--- src/rtl/sprite_pkg.sv ---
// Shared types for the sprite engine: per-object state, move request
// encoding and the span test used by the renderer.
package sprite_pkg;

  typedef logic [11:0] color_t;
  typedef logic [9:0]  xpos_t;
  typedef logic [8:0]  ypos_t;
  typedef logic [7:0]  size_t;

  typedef struct packed {
    xpos_t  x;
    ypos_t  y;
    size_t  size;
    color_t color;
  } obj_t;

  typedef enum logic [2:0] {
    MV_NONE,
    MV_UP,
    MV_DOWN,
    MV_RIGHT,
    MV_LEFT,
    MV_HOME
  } move_e;

  localparam int OBJ_SPACING = 32;

  // pos <= p < pos+len, evaluated on 11 bits so the sum cannot wrap
  function automatic logic in_span(input logic [10:0] pos, input logic [10:0] len,
                                   input logic [10:0] p);
    return (p >= pos) && (p < pos + len);
  endfunction

endpackage

--- src/rtl/sprite_engine_if.sv ---
// Board-side bundle of the sprite engine: buttons, object select,
// config write port, VGA pixel coordinate in and rendered pixel out.
interface sprite_engine_if #(
  parameter int NUM_OBJ = 4,
  parameter int SIZE_W  = 5
);
  import sprite_pkg::*;

  localparam int IDX_W = (NUM_OBJ > 1) ? $clog2(NUM_OBJ) : 1;

  logic             btn_up;
  logic             btn_down;
  logic             btn_left;
  logic             btn_right;
  logic             btn_center;
  logic [IDX_W-1:0] sel;
  logic             cfg_we;
  logic [IDX_W-1:0] cfg_idx;
  logic [SIZE_W-1:0] cfg_size;
  color_t           cfg_color;
  xpos_t            horizontal;
  ypos_t            vertical;
  color_t           pix_color;
  logic             pix_hit;
  logic [IDX_W-1:0] hit_idx;
  logic             move_tick;

  modport master (
    output btn_up, btn_down, btn_left, btn_right, btn_center, sel,
           cfg_we, cfg_idx, cfg_size, cfg_color, horizontal, vertical,
    input  pix_color, pix_hit, hit_idx, move_tick
  );

  modport slave (
    input  btn_up, btn_down, btn_left, btn_right, btn_center, sel,
           cfg_we, cfg_idx, cfg_size, cfg_color, horizontal, vertical,
    output pix_color, pix_hit, hit_idx, move_tick
  );

endinterface

--- src/rtl/btn_sync.sv ---
// Two-flop synchroniser for one raw push-button input.
module btn_sync (
  input  logic clk,
  input  logic rst_n,
  input  logic d_i,
  output logic q_o
);

  logic meta_q;
  logic sync_q;

  always_ff @(posedge clk or negedge rst_n) begin
    if (!rst_n) begin
      meta_q <= 1'b0;
      sync_q <= 1'b0;
    end else begin
      meta_q <= d_i;
      sync_q <= meta_q;
    end
  end

  assign q_o = sync_q;

endmodule

--- src/rtl/sprite_engine.sv ---
// Multi-object sprite controller: button-driven movement of the selected
// object on a tick, size/colour config writes and a 2-stage pixel renderer.
module sprite_engine
  import sprite_pkg::*;
#(
  parameter int     WIDTH    = 640,
  parameter int     HEIGHT   = 480,
  parameter int     NUM_OBJ  = 4,
  parameter int     SIZE_W   = 5,
  parameter int     DEF_SIZE = 15,
  parameter int     MOVE_DIV = 65536,
  parameter bit     WRAP     = 1'b0,
  parameter color_t BG_COLOR = 12'h000
) (
  input logic            clk_100MHz,
  input logic            CPU_RESETN,
  sprite_engine_if.slave bus
);

  localparam int          IDX_W = (NUM_OBJ > 1) ? $clog2(NUM_OBJ) : 1;
  localparam int          CNT_W = $clog2(MOVE_DIV);
  localparam logic [10:0] W11   = 11'(WIDTH);
  localparam logic [10:0] H11   = 11'(HEIGHT);

  logic [4:0] btn_raw;
  logic [4:0] btn_s;

  assign btn_raw = {bus.btn_center, bus.btn_up, bus.btn_down, bus.btn_right, bus.btn_left};

  btn_sync u_sync [4:0] (
    .clk   (clk_100MHz),
    .rst_n (CPU_RESETN),
    .d_i   (btn_raw),
    .q_o   (btn_s)
  );

  move_e dir;

  always_comb begin
    if      (btn_s[4]) dir = MV_HOME;
    else if (btn_s[3]) dir = MV_UP;
    else if (btn_s[2]) dir = MV_DOWN;
    else if (btn_s[1]) dir = MV_RIGHT;
    else if (btn_s[0]) dir = MV_LEFT;
    else               dir = MV_NONE;
  end

  logic [CNT_W-1:0] cnt_q;
  logic [CNT_W-1:0] cnt_d;
  logic             tick_q;

  assign cnt_d = (cnt_q == CNT_W'(MOVE_DIV - 1)) ? '0 : cnt_q + CNT_W'(1);

  obj_t        obj_q [NUM_OBJ];
  obj_t        obj_d [NUM_OBJ];
  obj_t        cur;
  obj_t        wr;
  logic [10:0] lim_x;
  logic [10:0] lim_y;
  logic [10:0] wlim_x;
  logic [10:0] wlim_y;

  always_comb begin
    obj_d  = obj_q;
    cur    = '0;
    wr     = '0;
    lim_x  = W11;
    lim_y  = H11;
    wlim_x = W11;
    wlim_y = H11;
    if (tick_q && (int'(bus.sel) < NUM_OBJ)) begin
      cur   = obj_q[bus.sel];
      lim_x = W11 - 11'(cur.size);
      lim_y = H11 - 11'(cur.size);
      case (dir)
        MV_HOME: begin
          cur.x = xpos_t'(OBJ_SPACING * int'(bus.sel));
          cur.y = '0;
        end
        MV_UP:    if (cur.y != '0)          cur.y = cur.y - ypos_t'(1);
                  else if (WRAP)            cur.y = ypos_t'(lim_y);
        MV_DOWN:  if (11'(cur.y) < lim_y)   cur.y = cur.y + ypos_t'(1);
                  else if (WRAP)            cur.y = '0;
        MV_RIGHT: if (11'(cur.x) < lim_x)   cur.x = cur.x + xpos_t'(1);
                  else if (WRAP)            cur.x = '0;
        MV_LEFT:  if (cur.x != '0)          cur.x = cur.x - xpos_t'(1);
                  else if (WRAP)            cur.x = xpos_t'(lim_x);
        default: ;
      endcase
      obj_d[bus.sel] = cur;
    end
    // Built from obj_q, so a write to the object being moved replaces the move.
    if (bus.cfg_we && (int'(bus.cfg_idx) < NUM_OBJ)) begin
      wr       = obj_q[bus.cfg_idx];
      wr.size  = size_t'(bus.cfg_size);
      wr.color = bus.cfg_color;
      wlim_x   = W11 - 11'(wr.size);
      wlim_y   = H11 - 11'(wr.size);
      if (11'(wr.x) > wlim_x) wr.x = xpos_t'(wlim_x);
      if (11'(wr.y) > wlim_y) wr.y = ypos_t'(wlim_y);
      obj_d[bus.cfg_idx] = wr;
    end
  end

  always_ff @(posedge clk_100MHz or negedge CPU_RESETN) begin
    if (!CPU_RESETN) begin
      cnt_q  <= '0;
      tick_q <= 1'b0;
      for (int i = 0; i < NUM_OBJ; i++) begin
        obj_q[i].x     <= xpos_t'(OBJ_SPACING * i);
        obj_q[i].y     <= '0;
        obj_q[i].size  <= size_t'(DEF_SIZE);
        obj_q[i].color <= 12'hFFF;
      end
    end else begin
      cnt_q  <= cnt_d;
      tick_q <= (cnt_q == CNT_W'(MOVE_DIV - 1));
      obj_q  <= obj_d;
    end
  end

  logic               on_screen;
  logic [NUM_OBJ-1:0] hit_d;
  logic [NUM_OBJ-1:0] hit_q;
  color_t             col_q [NUM_OBJ];
  logic               win_hit;
  logic [IDX_W-1:0]   win_idx;
  color_t             pix_color_q;
  logic               pix_hit_q;
  logic [IDX_W-1:0]   hit_idx_q;

  assign on_screen = (11'(bus.horizontal) < W11) && (11'(bus.vertical) < H11);

  always_comb begin
    hit_d = '0;
    for (int i = 0; i < NUM_OBJ; i++) begin
      hit_d[i] = on_screen
               && in_span(11'(obj_q[i].x), 11'(obj_q[i].size), 11'(bus.horizontal))
               && in_span(11'(obj_q[i].y), 11'(obj_q[i].size), 11'(bus.vertical));
    end
  end

  // Scan downwards so the lowest set index is the one left standing.
  always_comb begin
    win_hit = 1'b0;
    win_idx = '0;
    for (int i = NUM_OBJ - 1; i >= 0; i--) begin
      if (hit_q[i]) begin
        win_hit = 1'b1;
        win_idx = IDX_W'(i);
      end
    end
  end

  always_ff @(posedge clk_100MHz or negedge CPU_RESETN) begin
    if (!CPU_RESETN) begin
      hit_q       <= '0;
      pix_color_q <= '0;
      pix_hit_q   <= 1'b0;
      hit_idx_q   <= '0;
      for (int i = 0; i < NUM_OBJ; i++) col_q[i] <= '0;
    end else begin
      hit_q       <= hit_d;
      pix_hit_q   <= win_hit;
      hit_idx_q   <= win_idx;
      pix_color_q <= win_hit ? col_q[win_idx] : BG_COLOR;
      for (int i = 0; i < NUM_OBJ; i++) col_q[i] <= obj_q[i].color;
    end
  end

  assign bus.pix_color = pix_color_q;
  assign bus.pix_hit   = pix_hit_q;
  assign bus.hit_idx   = hit_idx_q;
  assign bus.move_tick = tick_q;

endmodule

--- src/flat_wrapper.sv ---
// flat-port wrapper written by rule: the top's interface ports become plain ports
module sprite_engine_flat import sprite_pkg::*;
#(
  parameter int     WIDTH    = 640,
  parameter int     HEIGHT   = 480,
  parameter int     NUM_OBJ  = 4,
  parameter int     SIZE_W   = 5,
  parameter int     DEF_SIZE = 15,
  parameter int     MOVE_DIV = 65536,
  parameter bit     WRAP     = 1'b0,
  parameter color_t BG_COLOR = 12'h000
)
  (clk_100MHz, CPU_RESETN, bus_btn_up, bus_btn_down, bus_btn_left, bus_btn_right, bus_btn_center, bus_sel, bus_cfg_we, bus_cfg_idx, bus_cfg_size, bus_cfg_color, bus_horizontal, bus_vertical, bus_pix_color, bus_pix_hit, bus_hit_idx, bus_move_tick);
  sprite_engine_if #(.NUM_OBJ(NUM_OBJ), .SIZE_W(SIZE_W)) bus_i ();
  input logic clk_100MHz;
  input logic CPU_RESETN;
  input wire logic [$bits(bus_i.btn_up)-1:0] bus_btn_up;
  input wire logic [$bits(bus_i.btn_down)-1:0] bus_btn_down;
  input wire logic [$bits(bus_i.btn_left)-1:0] bus_btn_left;
  input wire logic [$bits(bus_i.btn_right)-1:0] bus_btn_right;
  input wire logic [$bits(bus_i.btn_center)-1:0] bus_btn_center;
  input wire logic [$bits(bus_i.sel)-1:0] bus_sel;
  input wire logic [$bits(bus_i.cfg_we)-1:0] bus_cfg_we;
  input wire logic [$bits(bus_i.cfg_idx)-1:0] bus_cfg_idx;
  input wire logic [$bits(bus_i.cfg_size)-1:0] bus_cfg_size;
  input wire logic [$bits(bus_i.cfg_color)-1:0] bus_cfg_color;
  input wire logic [$bits(bus_i.horizontal)-1:0] bus_horizontal;
  input wire logic [$bits(bus_i.vertical)-1:0] bus_vertical;
  output wire logic [$bits(bus_i.pix_color)-1:0] bus_pix_color;
  output wire logic [$bits(bus_i.pix_hit)-1:0] bus_pix_hit;
  output wire logic [$bits(bus_i.hit_idx)-1:0] bus_hit_idx;
  output wire logic [$bits(bus_i.move_tick)-1:0] bus_move_tick;
  assign bus_i.btn_up = bus_btn_up;
  assign bus_i.btn_down = bus_btn_down;
  assign bus_i.btn_left = bus_btn_left;
  assign bus_i.btn_right = bus_btn_right;
  assign bus_i.btn_center = bus_btn_center;
  assign bus_i.sel = bus_sel;
  assign bus_i.cfg_we = bus_cfg_we;
  assign bus_i.cfg_idx = bus_cfg_idx;
  assign bus_i.cfg_size = bus_cfg_size;
  assign bus_i.cfg_color = bus_cfg_color;
  assign bus_i.horizontal = bus_horizontal;
  assign bus_i.vertical = bus_vertical;
  assign bus_pix_color = bus_i.pix_color;
  assign bus_pix_hit = bus_i.pix_hit;
  assign bus_hit_idx = bus_i.hit_idx;
  assign bus_move_tick = bus_i.move_tick;
  sprite_engine #(.WIDTH(WIDTH), .HEIGHT(HEIGHT), .NUM_OBJ(NUM_OBJ), .SIZE_W(SIZE_W), .DEF_SIZE(DEF_SIZE), .MOVE_DIV(MOVE_DIV), .WRAP(WRAP), .BG_COLOR(BG_COLOR)) u_core (.clk_100MHz(clk_100MHz), .CPU_RESETN(CPU_RESETN), .bus(bus_i));
endmodule
--- config.mk ---
export PLATFORM = asap7
export DESIGN_NAME = sprite_engine_flat
export DESIGN_NICKNAME = d
export VERILOG_FILES = /design/src/rtl/sprite_pkg.sv /design/src/rtl/sprite_engine_if.sv /design/src/rtl/btn_sync.sv /design/src/rtl/sprite_engine.sv /design/src/flat_wrapper.sv
export SDC_FILE = /design/constraint.sdc
export NUM_CORES = 1
export LEC_CHECK = 0
export ABC_AREA = 1
export BUFFER_PORTS_ARGS = -buffer_cell BUFx2_ASAP7_75t_R
export CAP_MARGIN = 5
export CORE_UTILIZATION = 45
export CORNER = TC
export DETAILED_ROUTE_END_ITERATION = 12
export GPL_TIMING_DRIVEN = 0
export PLACE_DENSITY = 0.72
export SLEW_MARGIN = 30
export SYNTH_ARGS = -nofsm -noshare
export SYNTH_HDL_FRONTEND = slang
export SYNTH_SLANG_ARGS = --single-unit
--- constraint.sdc ---
# times in ps, capacitances in fF
create_clock -name clk_100MHz -period 450 [get_ports clk_100MHz]
set_clock_uncertainty 5 [all_clocks]
set_input_delay 45 -clock clk_100MHz [delete_from_list [all_inputs] [get_ports clk_100MHz]]
set_output_delay 45 -clock clk_100MHz [all_outputs]
set_load 0.5 [all_outputs]
--- asap7_excerpts/config.mk ---
# From asap7/config.mk (excerpt)
# The design's config.mk overrides what is set with ?=.
export DONT_USE_CELLS          = *x1p*_ASAP7* *xp*_ASAP7*
export DONT_USE_CELLS          += SDF* ICG*
export MIN_ROUTING_LAYER       ?= M2
export MIN_CLK_ROUTING_LAYER   ?= M4
export MAX_ROUTING_LAYER       ?= M7
--- asap7_excerpts/tech.lef ---
# From asap7/lef/asap7_tech_1x_201209.lef (excerpt)
LAYER M2
  TYPE ROUTING ;
  DIRECTION HORIZONTAL ;
  WIDTH 0.018 ;
  PITCH 0.045 0.036 ;
END M2
LAYER M3
  TYPE ROUTING ;
  DIRECTION VERTICAL ;
  PITCH 0.036 ;
  WIDTH 0.018 ;
END M3
LAYER M4
  TYPE ROUTING ;
  DIRECTION HORIZONTAL ;
  PITCH 0.048 ;
  WIDTH 0.024 ;
END M4
LAYER M5
  TYPE ROUTING ;
  DIRECTION VERTICAL ;
  PITCH 0.048 ;
  WIDTH 0.024 ;
END M5
LAYER M6
  TYPE ROUTING ;
  DIRECTION HORIZONTAL ;
  PITCH 0.064 ;
  WIDTH 0.032 ;
END M6
LAYER M7
  TYPE ROUTING ;
  DIRECTION VERTICAL ;
  PITCH 0.064 ;
  WIDTH 0.032 ;
  TYPE ROUTING ;
  DIRECTION VERTICAL ;
END M7
# From asap7/lef/asap7sc7p5t_28_R_1x_220121a.lef (excerpt)
SITE asap7sc7p5t
  CLASS CORE ;
  SIZE 0.054 BY 0.270 ;
END asap7sc7p5t
--- asap7_excerpts/setRC.tcl ---
# From asap7/setRC.tcl (excerpt)
# Resistance in kohm and capacitance in fF, per um of wire. Final timing uses extracted values instead.
set_layer_rc -layer M2 -resistance 4.62311E-02 -capacitance 1.84542E-01
set_layer_rc -layer M3 -resistance 3.63251E-02 -capacitance 1.53955E-01
set_layer_rc -layer M4 -resistance 2.03083E-02 -capacitance 1.89434E-01
set_layer_rc -layer M5 -resistance 1.93005E-02 -capacitance 1.71593E-01
set_layer_rc -layer M6 -resistance 1.18619E-02 -capacitance 1.76146E-01
set_layer_rc -layer M7 -resistance 1.25311E-02 -capacitance 1.47030E-01
set_wire_rc -signal -resistance 3.23151E-02 -capacitance 1.73323E-01
set_wire_rc -clock -resistance 5.13971E-02 -capacitance 1.44549E-01
--- asap7_excerpts/cells.lib ---
/* An excerpt, not the whole library; the values are those that the flow read. It holds, for a
   selection of cell families, the type with the most total area after synthesis (run 1). Some cells
   of the worst setup path after layout (run 1) are included. Delay tables are given for some arcs
   of that path, cut to the rows and columns near its slews and loads. Where several tables fit an
   arc's edges, the slowest sets its delay; tables that set no delay on this path are left out.
   Further tables are examples, with their first few index points only. Units and nominal
   conditions, the same in each file, are given once. Other cells, attributes and tables are
   omitted. */
/* asap7/lib/NLDM/asap7sc7p5t_AO_RVT_TT_nldm_211120.lib.gz */
library (asap7sc7p5t_AO_RVT_TT_nldm_211120) {
  delay_model : table_lookup;
  capacitive_load_unit (1,ff);
  leakage_power_unit : "1pW";
  time_unit : "1ps";
  voltage_unit : "1V";
  nom_temperature : 25;
  nom_voltage : 0.7;
  operating_conditions (PVT_0P7V_25C) {
    process : 1;
    temperature : 25;
    voltage : 0.7;
  }
  cell (AO21x1_ASAP7_75t_R) {
    area : 0.08748;
    leakage_power () {
      value : 121.333;
    }
    pin (Y) {
      direction : output;
      function : "(A1 * A2) + (B)";
      max_capacitance : 46.08;
    }
    pin (A1) {
      direction : input;
      capacitance : 0.556025;
      rise_capacitance : 0.556025;
      fall_capacitance : 0.547479;
    }
    pin (A2) {
      direction : input;
      capacitance : 0.57002;
      rise_capacitance : 0.57002;
      fall_capacitance : 0.56961;
    }
    pin (B) {
      direction : input;
      capacitance : 0.570737;
      rise_capacitance : 0.56451;
      fall_capacitance : 0.570737;
    }
  }
}
/* asap7/lib/NLDM/asap7sc7p5t_INVBUF_RVT_TT_nldm_220122.lib.gz */
library (asap7sc7p5t_INVBUF_RVT_TT_nldm_211120) {
  lu_table_template (delay_template_7x7_x1) {
    variable_1 : input_net_transition;
    variable_2 : total_output_net_capacitance;
  }
  cell (BUFx6f_ASAP7_75t_R) {
    area : 0.1458;
    pin (Y) {
      direction : output;
      function : "A";
      max_capacitance : 184.32;
      timing () {
        related_pin : "A";
        timing_sense : positive_unate;
        timing_type : combinational;
        cell_fall (delay_template_7x7_x1) {
          index_1 ("20, 40");
          index_2 ("2.88, 5.76");
          values ( \
            "21.2604, 23.4789", \
            "27.2737, 29.6023" \
          );
        }
      }
    }
    pin (A) {
      direction : input;
      capacitance : 1.20287;
      rise_capacitance : 1.20169;
      fall_capacitance : 1.20287;
    }
  }
}
/* asap7/lib/NLDM/asap7sc7p5t_OA_RVT_TT_nldm_211120.lib.gz */
library (asap7sc7p5t_OA_RVT_TT_nldm_211120) {
  lu_table_template (delay_template_7x7_x1) {
    variable_1 : input_net_transition;
    variable_2 : total_output_net_capacitance;
  }
  power_lut_template (power_template_7x7_x1) {
    variable_1 : input_transition_time;
    variable_2 : total_output_net_capacitance;
  }
  cell (OA211x2_ASAP7_75t_R) {
    area : 0.11664;
    pin (Y) {
      direction : output;
      function : "(A1 * B * C) + (A2 * B * C)";
      max_capacitance : 92.16;
      timing () {
        related_pin : "B";
        timing_sense : positive_unate;
        timing_type : combinational;
        when : "(A1 * A2 * C)";
        cell_fall (delay_template_7x7_x1) {
          index_1 ("5, 10, 20");
          index_2 ("1.44, 2.88");
          values ( \
            "35.09, 39.0991", \
            "36.8354, 40.8781", \
            "40.1358, 44.159" \
          );
        }
      }
    }
    pin (A1) {
      direction : input;
      capacitance : 0.488092;
      rise_capacitance : 0.483123;
      fall_capacitance : 0.488092;
    }
    pin (A2) {
      direction : input;
      capacitance : 0.516908;
      rise_capacitance : 0.516651;
      fall_capacitance : 0.516908;
    }
    pin (B) {
      direction : input;
      capacitance : 0.393812;
      rise_capacitance : 0.393812;
      fall_capacitance : 0.387549;
    }
    pin (C) {
      direction : input;
      capacitance : 0.404454;
      rise_capacitance : 0.404454;
      fall_capacitance : 0.395856;
    }
  }
  cell (OAI21x1_ASAP7_75t_R) {
    area : 0.11664;
    leakage_power () {
      value : 140.085;
    }
    pin (Y) {
      direction : output;
      function : "(!A1 * !A2) + (!B)";
      max_capacitance : 46.08;
      internal_power () {
        related_pin : "B";
        when : "(!A1 * A2)";
        rise_power (power_template_7x7_x1) {
          index_1 ("5, 10");
          index_2 ("0.72, 1.44");
          values ( \
            "0.340016, 0.343668", \
            "0.330112, 0.336726" \
          );
        }
      }
    }
    pin (A1) {
      direction : input;
      capacitance : 1.1124;
      rise_capacitance : 1.1124;
      fall_capacitance : 1.09705;
    }
    pin (A2) {
      direction : input;
      capacitance : 0.952497;
      rise_capacitance : 0.952497;
      fall_capacitance : 0.952422;
    }
    pin (B) {
      direction : input;
      capacitance : 1.25069;
      rise_capacitance : 1.24855;
      fall_capacitance : 1.25069;
    }
  }
}
/* asap7/lib/NLDM/asap7sc7p5t_SEQ_RVT_TT_nldm_220123.lib */
library (asap7sc7p5t_SEQ_RVT_TT_nldm_220123) {
  power_lut_template (passive_power_template_7x1) {
    variable_1 : input_transition_time;
  }
  cell (DFFASRHQNx1_ASAP7_75t_R) {
    area : 0.37908;
    leakage_power () {
      value : 288.555;
    }
    pin (QN) {
      direction : output;
      function : "IQN";
      max_capacitance : 46.08;
    }
    pin (CLK) {
      direction : input;
      capacitance : 0.462899;
      rise_capacitance : 0.462899;
      fall_capacitance : 0.461096;
      internal_power () {
        when : "(!D * !RESETN * !SETN * !QN)";
        rise_power (passive_power_template_7x1) {
          index_1 ("5, 10");
          values ( \
            "0.267014, 0.264108" \
          );
        }
      }
    }
    pin (D) {
      direction : input;
      capacitance : 0.561679;
      rise_capacitance : 0.561679;
      fall_capacitance : 0.558755;
    }
    pin (RESETN) {
      direction : input;
      capacitance : 0.73979;
      rise_capacitance : 0.73979;
      fall_capacitance : 0.737324;
    }
    pin (SETN) {
      direction : input;
      capacitance : 1.07945;
      rise_capacitance : 1.07724;
      fall_capacitance : 1.07945;
    }
    ff (IQN,IQNN) {
      clear : "!SETN";
      clocked_on : "CLK";
      next_state : "!D";
      preset : "!RESETN";
    }
  }
}
/* asap7/lib/NLDM/asap7sc7p5t_SIMPLE_RVT_TT_nldm_211120.lib.gz */
library (asap7sc7p5t_SIMPLE_RVT_TT_nldm_211120) {
  lu_table_template (delay_template_7x7_x1) {
    variable_1 : input_net_transition;
    variable_2 : total_output_net_capacitance;
  }
  cell (FAx1_ASAP7_75t_R) {
    area : 0.20412;
    pin (CON) {
      direction : output;
      function : "(!A * !B) + (!A * !CI) + (!B * !CI)";
      max_capacitance : 46.08;
      timing () {
        related_pin : "CI";
        timing_sense : negative_unate;
        timing_type : combinational;
        when : "(A * !B)";
        cell_fall (delay_template_7x7_x1) {
          index_1 ("10, 20, 40, 80");
          index_2 ("0.72, 1.44, 2.88, 5.76");
          values ( \
            "15.781, 20.0678, 28.4641, 45.1133", \
            "18.8853, 23.1991, 31.6901, 48.2413", \
            "24.4416, 29.6789, 38.1638, 54.9147", \
            "31.9266, 38.7484, 50.0536, 68.5818" \
          );
        }
      }
    }
    pin (SN) {
      direction : output;
      function : "(A * B * !CI) + (A * !B * CI) + (!A * B * CI) + (!A * !B * !CI)";
      max_capacitance : 46.08;
    }
    pin (A) {
      direction : input;
      capacitance : 1.82696;
      rise_capacitance : 1.82329;
      fall_capacitance : 1.82696;
    }
    pin (B) {
      direction : input;
      capacitance : 1.99671;
      rise_capacitance : 1.99586;
      fall_capacitance : 1.99671;
    }
    pin (CI) {
      direction : input;
      capacitance : 1.49446;
      rise_capacitance : 1.4923;
      fall_capacitance : 1.49446;
    }
  }
  cell (NAND2x1_ASAP7_75t_R) {
    area : 0.08748;
    leakage_power () {
      value : 91.2355;
    }
    pin (Y) {
      direction : output;
      function : "(!A) + (!B)";
      max_capacitance : 46.08;
    }
    pin (A) {
      direction : input;
      capacitance : 0.990183;
      rise_capacitance : 0.990183;
      fall_capacitance : 0.953971;
    }
    pin (B) {
      direction : input;
      capacitance : 0.990331;
      rise_capacitance : 0.988843;
      fall_capacitance : 0.990331;
    }
  }
  cell (NOR2x1_ASAP7_75t_R) {
    area : 0.08748;
    leakage_power () {
      value : 82.0628;
    }
    pin (Y) {
      direction : output;
      function : "(!A * !B)";
      max_capacitance : 46.08;
    }
    pin (A) {
      direction : input;
      capacitance : 1.00136;
      rise_capacitance : 0.963743;
      fall_capacitance : 1.00136;
    }
    pin (B) {
      direction : input;
      capacitance : 1.01718;
      rise_capacitance : 1.01718;
      fall_capacitance : 1.01471;
    }
  }
  cell (NOR2x2_ASAP7_75t_R) {
    area : 0.1458;
    pin (Y) {
      direction : output;
      function : "(!A * !B)";
      max_capacitance : 92.16;
      timing () {
        related_pin : "A";
        timing_sense : negative_unate;
        timing_type : combinational;
        cell_rise (delay_template_7x7_x1) {
          index_1 ("5, 10, 20");
          index_2 ("1.44, 2.88");
          values ( \
            "9.42473, 12.3153", \
            "10.9319, 13.8412", \
            "13.3093, 16.5588" \
          );
        }
      }
    }
    pin (A) {
      direction : input;
      capacitance : 1.93079;
      rise_capacitance : 1.86264;
      fall_capacitance : 1.93079;
    }
    pin (B) {
      direction : input;
      capacitance : 2.05083;
      rise_capacitance : 2.05083;
      fall_capacitance : 2.04352;
    }
  }
}
# Yosys cells after proc, flatten, opt, wreduce, memory -nomap -nowiden
# Index checks and enable logic that the tools add are counted.
[op_classes]
n_addsub = 17
magnitude_cmp = 27
n_eq_ne = 6
muxes = 44
bitwise_logic = 3
n_reduce_logical = 21
[ops]
columns = ["cell", "count"]
rows = [
  ["bitwise mux 156 bit", 2],
  ["2-to-1 mux 156 bit", 2],
  ["2-to-1 mux 39 bit", 6],
  ["binary-select mux 39 bit (select 2 bit)", 2],
  ["demux 39 bit (select 2 bit)", 2],
  ["less-than comparator 10 x 11 -> 1 bit", 5],
  ["less-than comparator 9 x 11 -> 1 bit", 5],
  ["2-to-1 mux 10 bit", 5],
  ["2-to-1 mux 9 bit", 5],
  ["adder 10 x 8 -> 11 bit", 4],
  ["adder 9 x 8 -> 10 bit", 4],
  [">= comparator 10 bit", 4],
  [">= comparator 9 bit", 4],
  ["2-to-1 mux 12 bit", 3],
  ["case mux 10 bit (3 select lines)", 1],
  ["case mux 9 bit (3 select lines)", 1],
  ["binary-select mux 12 bit (select 2 bit)", 1],
  ["logical AND 1 bit", 19],
  ["adder 16 x 1 -> 16 bit (second input constant)", 1],
  ["== test 16 bit (second input constant)", 1],
  ["2-to-1 mux 16 bit", 1],
  ["2-to-1 mux 3 bit", 5],
  ["> comparator 10 x 11 -> 1 bit", 1],
  ["> comparator 9 x 11 -> 1 bit", 1],
  ["20 further kinds", 33],
]
[totals]
ff_bits = 250
inputBits = 48
output_inout_bits = 16
elab_cells = 154

# Logic depth before layout (Yosys ltp)
# Gate-level depths: netlist (run 1).
[logic_depth]
word_depth = 13
ltp_mapped = 20
mapped_depth_nobuf = 19

# By module
# Synthesis (run 1) repeated with hierarchy kept, for this count alone.
[hier_totals]
cells_unflattened = 2224
hier_area_um2 = 286.614
[by_module_without_submodules]
columns = ["mod", "n_inst", "cells_each", "area_per_inst_um2", "seq_area_each_um2"]
rows = [
  ["sprite_engine", 1, 2199, 281.875, 90.979],
  ["btn_sync", 5, 5, 0.948, 0.758],
]

# Least setup slack after synthesis (run 1)
# OpenSTA, ideal clock, no wires.
[synth_path]
path_kind = "flip-flop to flip-flop"
from = "register u_core.obj_q[90] in the netlist's numbering"
to = "register u_core.hit_q[1]"
setup_time_ps = 7.7
arrival_time_ps = 503.6
t_required_ps = 437.3
path_slack_ps = -66.3
path_stages_with_launch = 18
n_path_buf = 0
period_less_slack_ps = 516.3
path_cell_list = "DFFASRHQNx1 INVx1 NAND2x1 FAx1 INVx1 FAx1 INVx1 FAx1 INVx1 FAx1 AO221x1 OAI21x1 FAx1 XNOR2x2 AO22x1 AO21x1 NAND2x1 AOI211x1"
[synth_via]
elab_chain_cells = 5
elab_cells_between_ends = 8
cone_classes = "2 x add/sub; 2 x order compare; 4 x reduce/logical"
[synth_rtl]
columns = ["element", "line", "source"]
rows = [
  ["start, declared", "sprite_engine.sv:54", "obj_t obj_q [NUM_OBJ];"],
  ["start signal, assigned", "sprite_engine.sv:118", "obj_q <= obj_d;"],
  ["adder 10 x 8 -> 11 bit", "sprite_pkg.sv:31", "return (p >= pos) && (p < pos + len);"],
  ["less-than comparator 10 x 11 -> 1 bit", "sprite_pkg.sv:31", ""],
  ["logical AND 1 bit", "sprite_pkg.sv:31", ""],
  ["logical AND 1 bit", "sprite_engine.sv:138", "&& in_span(11'(obj_q[i].x), 11'(obj_q[i].size), 11'(bus.horizontal))"],
  ["logical AND 1 bit *", "sprite_engine.sv:139", "&& in_span(11'(obj_q[i].y), 11'(obj_q[i].size), 11'(bus.vertical));"],
  ["named net u_core.hit_d[1]", "sprite_engine.sv:123", "logic [NUM_OBJ-1:0] hit_d;"],
  ["end signal, assigned", "sprite_engine.sv:163", "hit_q <= hit_d;"],
  ["end, declared", "sprite_engine.sv:124", "logic [NUM_OBJ-1:0] hit_q;"],
]
# Mark *: on every way through the listed nets, which the timed path passes. The rest lies on a longest branch.

# Worst setup path in the final report (run 1)
[layout_path]
from = "register u_core.obj_q[51] in the netlist's numbering"
to = "register u_core.hit_q[2]"
# The elaborated chain is that of the path after synthesis.

# Use of the excerpt's cells after synthesis (run 1)
[synth_cell_usage]
columns = ["cell", "count", "area_um2"]
rows = [
  ["DFFASRHQNx1", 250, 94.770],
  ["OAI21x1", 173, 20.179],
  ["AO21x1", 206, 18.021],
  ["NAND2x1", 187, 16.359],
  ["NOR2x1", 187, 16.359],
  ["FAx1", 42, 8.573],
  ["OA211x2", 10, 1.166],
  ["NOR2x2", 6, 0.875],
  ["BUFx6f", 5, 0.729],
  ["types not in the excerpt (33)", 1165, 111.508],
  ["all cells", 2231, 288.538],
]

# Worst setup path after layout (run 1), arc by arc
# Loads are pin plus wire capacitance. Wire resistance can move a delay away from a plain table lookup.
[layout_path_start]
path_kind = "flip-flop to flip-flop"
launch_clock_arrival_ps = 89.0
[layout_path_arcs]
columns = ["cell", "pins", "edge_in_out", "wire_delay_in_ps", "input_transition_ps", "fanout", "load_fF", "arc_delay_ps"]
rows = [
  ["DFFASRHQNx1", "CLK -> QN", "rise -> fall", 0.0, 21.9, 1, 1.37, 63.1],
  ["BUFx6f", "A -> Y", "fall -> fall", 0.1, 26.9, 2, 5.47, 24.9],
  ["NOR2x2", "A -> Y", "fall -> rise", 1.3, 12.6, 2, 1.90, 12.5],
  ["INVx2", "A -> Y", "rise -> fall", 0.1, 20.8, 1, 1.66, 10.2],
  ["FAx1", "CI -> CON", "fall -> rise", 0.1, 10.9, 1, 1.81, 29.0],
  ["FAx1", "CI -> CON", "rise -> fall", 0.2, 56.0, 1, 1.21, 31.4],
  ["INVx1", "A -> Y", "fall -> rise", 0.2, 36.9, 1, 1.66, 20.9],
  ["FAx1", "CI -> CON", "rise -> fall", 0.2, 24.3, 1, 2.12, 28.5],
  ["FAx1", "A -> CON", "fall -> rise", 0.3, 44.4, 1, 2.05, 40.9],
  ["INVx1", "A -> Y", "rise -> fall", 0.4, 59.0, 3, 2.82, 28.3],
  ["AO22x1", "B1 -> Y", "fall -> fall", 0.2, 32.5, 1, 0.60, 32.8],
  ["OA22x2", "A1 -> Y", "fall -> fall", 0.0, 11.6, 1, 1.78, 27.2],
  ["FAx1", "CI -> CON", "fall -> rise", 0.3, 14.6, 2, 1.66, 29.0],
  ["FAx1", "CON -> SN", "rise -> fall", 0.0, 56.6, 2, 1.24, 24.7],
  ["AO22x1", "A1 -> Y", "fall -> fall", 0.1, 45.0, 1, 0.64, 34.8],
  ["AO21x1", "B -> Y", "fall -> fall", 0.0, 11.6, 1, 0.53, 21.7],
  ["OA211x2", "B -> Y", "fall -> fall", 0.0, 8.6, 1, 1.69, 37.0],
  ["OAI21x1", "A2 -> Y", "fall -> rise", 0.3, 16.4, 1, 1.46, 16.3],
  ["NOR2x1", "B -> Y", "rise -> fall", 0.3, 21.0, 1, 1.13, 13.6],
]
[layout_capture]
arrival_time_ps = 619.8
t_required_ps = 522.3
path_slack_ps = -97.5

==> results of run 1 <==
-- placed cells by master, fill, tap and decap left out, types with 15 or more instances in the layout --
cell,Yosys,layout
NAND2x1,187,173
DFFASRHQNx1,250,250
AO22x1,59,56
AO21x1,206,204
AND2x2,61,60
OAI21x1,173,173
MAJx2,26,26
AOI21x1,150,150
AND3x1,75,74
NOR2x2,6,25
NAND2x2,5,19
XOR2x2,60,60
NAND3x1,19,15
BUFx6f,5,26
INVx1,349,323
FAx1,42,42
NOR2x1,187,168
TIEHIx1,1,250
OA21x2,79,79
INVx2,4,28
BUFx3,4,94
AOI22x1,57,57
BUFx2,91,194
AO221x1,24,24
-- layer usage --
| layer | up-vias | global-route usage, % |
|---|---|---|
| M7 | - | 0 |
| M6 | 0 | 0 |
| M5 | 2 | 3.08 |
| M4 | 227 | 4.47 |
| M3 | 2027 | 28.3 |
| M2 | 13000 | 29.4 |
| M1 | 8035 | - |
-- stage by stage --
step                util (%)  instance area, sq um  TNS [ps]  setup slack (ps)  power [mW]
finish                  53.1                   337     -3302             -97.5        2.62
global placement        48.9                   310    -42861              -299        1.95
CTS                     52.6                   334     -2526             -91.3        2.59
global route            53.1                   337     -4316              -107        2.69
floorplan                  -                   300     -1364             -44.7        1.77
detailed placement      49.2                   312     -7908              -122        1.97
-- final timing paths --
path | startpoint | to | slack [ps] | depth (start not counted)
worst max register to register | u_core.obj_q[51]$_DFF_PN1_ | u_core.hit_q[2]$_DFF_PN0_ | -97 | 17
worst min register to register | u_core.obj_q[46]$_DFF_PN1_ | u_core.col_q[19]$_DFF_PN0_ | 37 | 1
min in group clk_100MHz | bus_horizontal[6] | u_core.hit_q[3]$_DFF_PN0_ | 3 | 4
worst max-delay path | u_core.obj_q[51]$_DFF_PN1_ | u_core.hit_q[2]$_DFF_PN0_ | -97 | 17
max in group asynchronous | CPU_RESETN | u_core.obj_q[46]$_DFF_PN1_ | 283 | 5
worst min-delay path | CPU_RESETN | u_core.col_q[35]$_DFF_PN0_ | 3 | 4
-- logic make-up (layout without fill, tap and decap cells) --
logic type | Yosys count | after routing | share of synthesized area [%]
buffers and inverters | 463 | 707 | 8.59
other | 1 | 250 | 0.0152
xor gates and xnor gates | 74 | 74 | 4.11
and+or+nand+nor | 579 | 579 | 18.9
DFF | 250 | 250 | 32.8
AOI/OAI and AO/OA | 796 | 796 | 31.4
adders and majority gates | 68 | 68 | 4.15
-- repair_timing --
item / in CTS / in global routing
endpoints found under the setup margin: 80 / 80
cloned: 1 / 0
resized for setup: 61 / 24
setup buffers: 91 / 16
hold endpoints to repair: 165 / 0
hold buffers: 54 / 0
pin swaps: 90 / 64
-- final cells by class --
cell class	count	area (sq um)	area share, %
sequential	250	94.8	28.1
timing repair buffer	216	19.9	5.90
clock inverter	3	0.496	0.147
buffer	108	9.37	2.78
clock buffer	25	6.07	1.80
inverter	355	16.1	4.78
tap	233	6.79	2.02
tie	250	10.9	3.24
multi-input combinational	1517	173	51.2
-- Yosys cell counts (all sizes together) --
| library cell | count | share of area [%] |
|---|---|---|
| AND2 | 61 | 1.8 |
| AND3 | 75 | 2.3 |
| AND4 | 2 | 0.071 |
| AND5 | 1 | 0.040 |
| AO21 | 206 | 6.2 |
| AO22 | 59 | 2.7 |
| AO221 | 24 | 1.2 |
| AO31 | 1 | 0.081 |
| AO32 | 5 | 0.20 |
| AOI21 | 150 | 6.1 |
| AOI211 | 2 | 0.12 |
| AOI22 | 57 | 2.9 |
| AOI221 | 8 | 0.57 |
| BUF | 108 | 3.1 |
| DFFASRHQN | 250 | 33 |
| FA | 42 | 3.0 |
| INV | 355 | 5.4 |
| MAJ | 26 | 1.2 |
| NAND2 | 192 | 5.9 |
| NAND3 | 22 | 1.4 |
| NOR2 | 193 | 6.0 |
| NOR3 | 17 | 0.94 |
| OA21 | 79 | 2.8 |
| OA211 | 10 | 0.40 |
| OA22 | 9 | 0.45 |
| OAI21 | 173 | 7.0 |
| OAI22 | 13 | 0.66 |
| OR2 | 5 | 0.15 |
| OR3 | 10 | 0.30 |
| OR4 | 1 | 0.035 |
| TIEHI | 1 | 0.015 |
| XNOR2 | 14 | 0.78 |
| XOR2 | 60 | 3.3 |
-- state kept, by name (all words and copies together), names as in the netlist --
name and cells:
u_core.obj_q 156, u_core.col_q 48, u_core.cnt_q 16, u_core.bus.pix_color 12
u_core.u_sync.meta_q 5, u_core.u_sync.q_o 5, u_core.hit_q 4, u_core.bus.hit_idx 2
u_core.bus.move_tick 1, u_core.bus.pix_hit 1
-- tightest hold or removal path, stage by stage --
cell and delay (ps):
BUFx2 13, BUFx2 16, BUFx8 23, BUFx24 26
-- power by group through the flow --
stage | registers (mW) | clock network [mW] | logic (mW)
floorplan | 0.748 | 0 | 1.02
global placement | 0.773 | 0 | 1.17
detailed placement | 0.771 | 0 | 1.20
CTS | 0.742 | 0.528 | 1.32
global route | 0.748 | 0.547 | 1.39
finish | 0.744 | 0.526 | 1.35
==> run summary, run 1 <==
CP Class: register to register
CP startpoint kind: register
first-pass GRT wire length: 12.1 mm
root buffer cell: BUFx8
Seq pwr share: 28.4%
library cells used by synthesis: 42
# diodes: 0
number of remaining DRC errors: 0
Max Freq: 1830 MHz
Gate power share: 51.5%
failing checks: negative setup slack
Antenna Nets Post-Route: 0
Max-Cap Viols: 0
die outline width: 27.3 microns
Worst path most repeated cell: FAx1
die footprint: 746 sq um
Vias: 23300
Post-Route WL: 8.41 mm
share of cells above drive strength 1: 26.2%
Core Region: 635 sq um
critical path, cell by cell: BUFx6f, NOR2x2, INVx2, FAx1, FAx1, INVx1, FAx1, FAx1, INVx1, AO22x1, OA22x2, FAx1, AO22x1, AO21x1, OA211x2, OAI21x1, NOR2x1
critical path required time: 522 ps
critical path's slowest cell: DFFASRHQNx1
Setup WS post-layout: -97.5 ps
port bufs: 50
Congestion Overflow GR: 0
outcome: finished, violations left
vias per cell: 7.88
fillers: 3194
CP peak stage delay: 63 ps
TritonCTS clock tree: done
Internal Power: 1.51 mW
Routed M3 length: 4.26 mm
fin cells: 2957
Finish-stage setup viols: 80
dpl hpwl: 6.43 mm
switch share: 42.4%
cells after synthesis: 2231
max-slew violations: 0
clk sinks: 250
Final Critical Period: 547 ps
Sw Pwr: 1.11 mW
Rows: 93
WP buf/inv: 4
pwr dens: 7780 nW/um^2
Worst-Skew Late Latency: 92 ps
DR WL M4: 1.38 mm
final critical-path share of the clock period: 122%
worst slew pin tran: 139 ps
GP Congestion: 0.682
M2 WL: 2.49 mm
clock buffer depth: 3
placed cell count: 2767
CTS H-Tree Depth: 1
DR top layer: M6
chip height: 27.3 microns
Final Hold Violating Endpoints: 0
post-DR wirelength/cell: 2.84 microns
Clock power frac: 20.1%
Syn. warnings: 1
worst vdd ir: 0.00313 V
Total Routing Usage GR: 13.4%
CP delay by family, top: adder cells
clk slew on worst S/H paths: 22 ps
TritonRoute pass-1 iters: 4
detailed router's first-iteration violation count: 493
I/O Pins: 64
syn avg cell area: 0.129 sq um
Hold WS: 2.77 ps
RSZ-0062 raised after global routing: true
relative slew slack: 56.6%
Post-Syn Area: 289 sq um
Final nets: 2804
FF+latch count, synth: 250
Hold Path Class: input pin to async pin
Initial Util: 45.5%
pin count of the biggest net entering global routing: 69
Area Growth Syn to Fin: 16.9%
Critical Path AT: 620 ps
total CTS buffers: 16
crit path capture type: register
CP max FO: 3
register area share after synthesis: 32.8%
vias in the first global route: 20700
Leak: 243 nW
(Power assumes the default switching activity.)
==> run 2, diff against run 1 <==
--- a/config.mk
+++ b/config.mk
@@ -12,7 +12,7 @@
 export CORNER = TC
 export DETAILED_ROUTE_END_ITERATION = 12
 export GPL_TIMING_DRIVEN = 0
-export PLACE_DENSITY = 0.72
+export PLACE_DENSITY = 0.7
 export SLEW_MARGIN = 30
 export SYNTH_ARGS = -nofsm -noshare
 export SYNTH_HDL_FRONTEND = slang
==> constraint.sdc (replaced) <==
# times in ps, capacitances in fF
create_clock -name clk_100MHz -period 590 [get_ports clk_100MHz]
set_clock_uncertainty 5 [all_clocks]
set_input_delay 59 -clock clk_100MHz [delete_from_list [all_inputs] [get_ports clk_100MHz]]
set_output_delay 59 -clock clk_100MHz [all_outputs]
set_load 0.5 [all_outputs]
==> run summary, run 2 (synthesized netlist as in run 1, its figures left out) <==
outcome: finished, final reports clean
clk sinks: 250
Worst path most repeated cell: FAx1
Area Growth Syn to Fin: 11.3%
Final Core Density: 50.6%
clk slew on worst S/H paths: 18 ps
Vias: 22500
GP Congestion: 0.672
largest registers: u_core.obj_q x156, u_core.col_q x48, u_core.cnt_q x16
Antenna Nets Post-Route: 0
critical path's slowest cell: FAx1
highest-count cells in the layout ignoring fill and taps: 346 x INVx1, 250 x DFFASRHQNx1, 250 x TIEHIx1
Final Hold Violating Endpoints: 0
CP peak stage delay: 63 ps
Max Freq: 1760 MHz
CP startpoint kind: register
Core Region: 635 sq um
pin count of the biggest net entering global routing: 67
fin cells: 2838
Setup WS post-layout: 20.3 ps
total negative slack: 0 ps
CP delay by family, top: adder cells
total CTS buffers: 16
max-slew violations: 0
Setup WS pre-CTS: 1.81 ps
Total Routing Usage GR: 12.8%
I/O Pins: 64
vias in the first global route: 20000
final critical-path share of the clock period: 96.6%
hold wc startpoint: bus_horizontal[7]
relative slew slack: 54.4%
TritonCTS clock tree: done
commonest non-fill, non-tap cell in the layout: INVx1
Most flops, register: u_core.obj_q
RSZ-0062 raised after global routing: false
WP buf/inv: 4
worst reg2reg startpoint: u_core.obj_q[51]$_DFF_PN1_
Initial Util: 45.5%
Finish-stage setup viols: 0
CP max FO: 6
pwr dens: 5920 nW/um^2
Critical path origin: u_core.obj_q[51]$_DFF_PN1_
Critical Path AT: 647 ps
detailed router's first-iteration violation count: 476
DR WL M4: 1.20 mm
vias per cell: 7.92
M2 WL: 2.54 mm
worst slew pin tran: 146 ps
critical path, cell by cell: BUFx2, NOR2x1, INVx1, FAx1, FAx1, INVx1, FAx1, FAx1, INVx1, AO22x1, OA22x2, FAx1, AO22x1, AO21x1, OA211x2, OAI21x1, NOR2x1
CTS H-Tree Depth: 1
share of cells above drive strength 1: 20.0%
Post-Route WL: 8.06 mm
dpl hpwl: 6.37 mm
worst vdd ir: 0.00252 V
Rows: 93
post-DR wirelength/cell: 2.84 microns
port bufs: 50
Leak: 220 nW
clock buffer depth: 3
Routed M3 length: 4.07 mm
placed cell count: 2767
root buffer cell: BUFx8
Max-Cap Viols: 0
# diodes: 0
critical path required time: 667 ps
Pwr Total: 1.90 mW
die footprint: 746 sq um
CP Class: register to register
Final Critical Period: 570 ps
crit path capture type: register
max FFs per register: 156
TritonRoute pass-1 iters: 4
Worst-Skew Late Latency: 90 ps
Hold Path Class: input pin to register
first-pass GRT wire length: 11.6 mm
number of remaining DRC errors: 0
Final nets: 2685
Congestion Overflow GR: 0
die outline width: 27.3 microns
chip height: 27.3 microns
-- run 2: power breakdown --
group          internal (mW)  switching, mW  total, mW  leakage (nW)
clock network          0.198          0.196      0.394          9.35
registers              0.492         0.0845      0.577          41.8
logic                  0.389          0.543      0.932           169
-- run 2: per-layer routing --
metal | part of all wire (%) | vias up | global-route usage [%]
M6 | 0.099 | 0 | 0
M7 | 0 | - | 0
M3 | 50 | 1831 | 27.2
M5 | 3.0 | 6 | 2.41
M4 | 15 | 192 | 3.71
M1 | - | 7814 | -
M2 | 32 | 12600 | 29.1
-- run 2: layout make-up --
type                       instances  area [sq um]
fill                            3169           313
multi-input combinational       1517           169
sequential                       250          94.8
inverter                         355          15.7
tie                              250          10.9
buffer                           108          9.08
timing repair buffer              97          8.76
tap                              233          6.79
clock buffer                      19          5.29
clock inverter                     9         0.889
-- run 2: tightest hold or removal path: stages --
cell,delay (ps)
BUFx2,24
AOI22x1,14
OAI21x1,8
AOI21x1,8
-- run 2: final timing paths --
kind                                              endpoint  slack (ps)  cells past startpoint
max reg2reg                      u_core.hit_q[2]$_DFF_PN0_          20                     17
min in group asynchronous  u_core.bus.hit_idx[1]$_DFF_PN0_          14                      4
min                              u_core.hit_q[3]$_DFF_PN0_           4                      4
max in group asynchronous   u_core.u_sync[3].q_o$_DFF_PN0_         431                      5
min reg2reg                     u_core.col_q[18]$_DFF_PN0_          35                      1
max                              u_core.hit_q[2]$_DFF_PN0_          20                     17
-- run 2: through the flow --
step                      hold WS (ps)  area [sq um]
after floorplan                   27.3           299
after global placement            41.9           310
after detailed placement          42.6           312
after CTS                         1.95           320
after global routing              2.82           321
final                             4.33           321
-- run 2: repair_timing --
action,in CTS,in global routing
hold endpoints to repair,48,0
cloned,0,0
endpoints found under the setup margin,1,19
resized for setup,1,2
setup buffers,0,9
hold buffers,34,0
==> run 3, diff against run 2 <==
--- a/config.mk
+++ b/config.mk
@@ -12,6 +12,7 @@
 export CORNER = TC
 export DETAILED_ROUTE_END_ITERATION = 12
 export GPL_TIMING_DRIVEN = 0
+export HOLD_SLACK_MARGIN = 12.0
 export PLACE_DENSITY = 0.7
 export SLEW_MARGIN = 30
 export SYNTH_ARGS = -nofsm -noshare
==> run summary, run 3 (synthesized netlist as in run 1, its figures left out) <==
Hold WS: 15.2 ps
Vias: 22600
CP Depth: 16
WP buf/inv: 3
final critical-path share of the clock period: 96.3%
vias per cell: 7.91
relative slew slack: 54.2%
switch share: 43.3%
worst hold path depth: 3
Final nets: 2705
fin area: 323 sq um
Seq pwr share: 30.3%
outcome: finished, final reports clean
TritonCTS clock tree: done
fin cells: 2858
Internal Power: 1.08 mW
Total Routing Usage GR: 12.9%
CP delay by family, top: adder cells
critical path's slowest cell: DFFASRHQNx1
Congestion Overflow GR: 0
critical path, cell by cell: INVx1, FAx1, FAx1, FAx1, FAx1, INVx1, AO21x1, AO22x1, FAx1, INVx1, AO221x1, OR3x1, AO21x1, NOR2x1, NAND2x1, AOI21x1
TritonRoute pass-1 iters: 4
vias in the first global route: 20100
Most flops, register: u_core.obj_q
RSZ-0062 raised after global routing: false
share of cells above drive strength 1: 20.6%
critical path required time: 651 ps
Core Region: 635 sq um
clock buffer depth: 3
Rows: 93
Final Hold Violating Endpoints: 0
Finish-stage setup viols: 0
CP startpoint kind: register
crit path capture type: register
pwr dens: 5910 nW/um^2
Max-Cap Viols: 0
Initial Util: 45.5%
Leak: 221 nW
max FFs per register: 156
GP Congestion: 0.672
die outline width: 27.3 microns
Worst path most repeated cell: FAx1
Sw Pwr: 0.825 mW
Clock power frac: 20.6%
I/O Pins: 64
root buffer cell: BUFx8
Final Critical Period: 568 ps
worst vdd ir: 0.00252 V
clk sinks: 250
dpl hpwl: 6.37 mm
Critical Path AT: 630 ps
chip height: 27.3 microns
# diodes: 0
port bufs: 50
worst slew pin tran: 146 ps
clk slew on worst S/H paths: 19 ps
Max Freq: 1760 MHz
CP Class: register to register
die footprint: 746 sq um
CTS H-Tree Depth: 1
detailed router's first-iteration violation count: 474
highest-count cells in the layout ignoring fill and taps: 346 x INVx1, 250 x DFFASRHQNx1, 250 x TIEHIx1
number of remaining DRC errors: 0
Pwr Total: 1.91 mW
post-DR wirelength/cell: 2.83 microns
dpl cell area: 312 sq um
Gate power share: 49.1%
commonest non-fill, non-tap cell in the layout: INVx1
pin count of the biggest net entering global routing: 67
first-pass GRT wire length: 11.7 mm
placed cell count: 2767
Worst-Skew Late Latency: 91 ps
max-slew violations: 0
Antenna Nets Post-Route: 0
largest registers: u_core.obj_q x156, u_core.col_q x48, u_core.cnt_q x16
Area Growth Syn to Fin: 11.8%
CP peak stage delay: 76 ps
total negative slack: 0 ps
CP max FO: 4
reg2reg path depth: 16
total CTS buffers: 16
Hold Path Class: input pin to register
Post-Route WL: 8.08 mm
-- run 3: metrics by stage --
stage	setup slack (ps)	util, %
final	21.8	50.8
after floorplan	73.7	-
after global placement	-181	48.8
after CTS	6.23	50.7
after detailed placement	1.81	49.1
after global routing	5.46	50.8
-- run 3: what timing repair did --
action,CTS,global route
hold buffers,54,0
resized for setup,1,2
endpoints found under the hold margin,176,0
setup buffers,0,9
setup endpoints to repair,1,19
-- run 3: worst paths after layout --
check	to	start	slack [ps]
max in group asynchronous	u_core.u_sync[3].q_o$_DFF_PN0_	CPU_RESETN	427
min in group asynchronous	u_core.bus.hit_idx[1]$_DFF_PN0_	CPU_RESETN	16
worst max-delay path	u_core.hit_q[3]$_DFF_PN0_	u_core.obj_q[21]$_DFF_PN0_	22
worst max register to register	u_core.hit_q[3]$_DFF_PN0_	u_core.obj_q[21]$_DFF_PN0_	22
worst min register to register	u_core.col_q[18]$_DFF_PN0_	u_core.obj_q[45]$_DFF_PN1_	39
worst min-delay path	u_core.obj_q[131]$_DFF_PN1_	bus_cfg_size[2]	15
-- run 3: worst register-to-register path, delay by kind of cell (launching register included) --
| family | cells | stage delay [ps] |
|---|---|---|
| buffers and inverters | 3 | 80 |
| AOI/OAI and AO/OA | 5 | 123 |
| DFF | 1 | 75 |
| and+or+nand+nor | 3 | 62 |
| adders and majority gates | 5 | 202 |
-- run 3: routing by layer --
layer,GRT usage [%],wire length (microns),up-vias
M5,2.38,231,12
M6,0,22,2
M4,3.75,1170,177
M7,0,0,-
M3,27.3,4080,1825
M1,-,-,7854
M2,29.2,2580,12700
-- run 3: layout make-up --
| cell class | instances | area (sq um) |
|---|---|---|
| Multi-Input combinational cell | 1517 | 169 |
| Timing Repair Buffer | 117 | 10.2 |
| Fill cell | 3171 | 312 |
| Buffer | 108 | 9.08 |
| Sequential cell | 250 | 94.8 |
| Clock buffer | 19 | 5.29 |
| Inverter | 355 | 15.7 |
| Clock inverter | 9 | 0.889 |
| Tap cell | 233 | 6.79 |
| Tie cell | 250 | 10.9 |
-- run 3: power groups by stage --
stage | logic (mW) | clock network, mW | registers [mW]
after floorplan | 0.776 | 0 | 0.570
after CTS | 0.918 | 0.395 | 0.578
after detailed placement | 0.908 | 0 | 0.587
final | 0.936 | 0.393 | 0.577
after global routing | 0.969 | 0.410 | 0.580
after global placement | 0.892 | 0 | 0.589
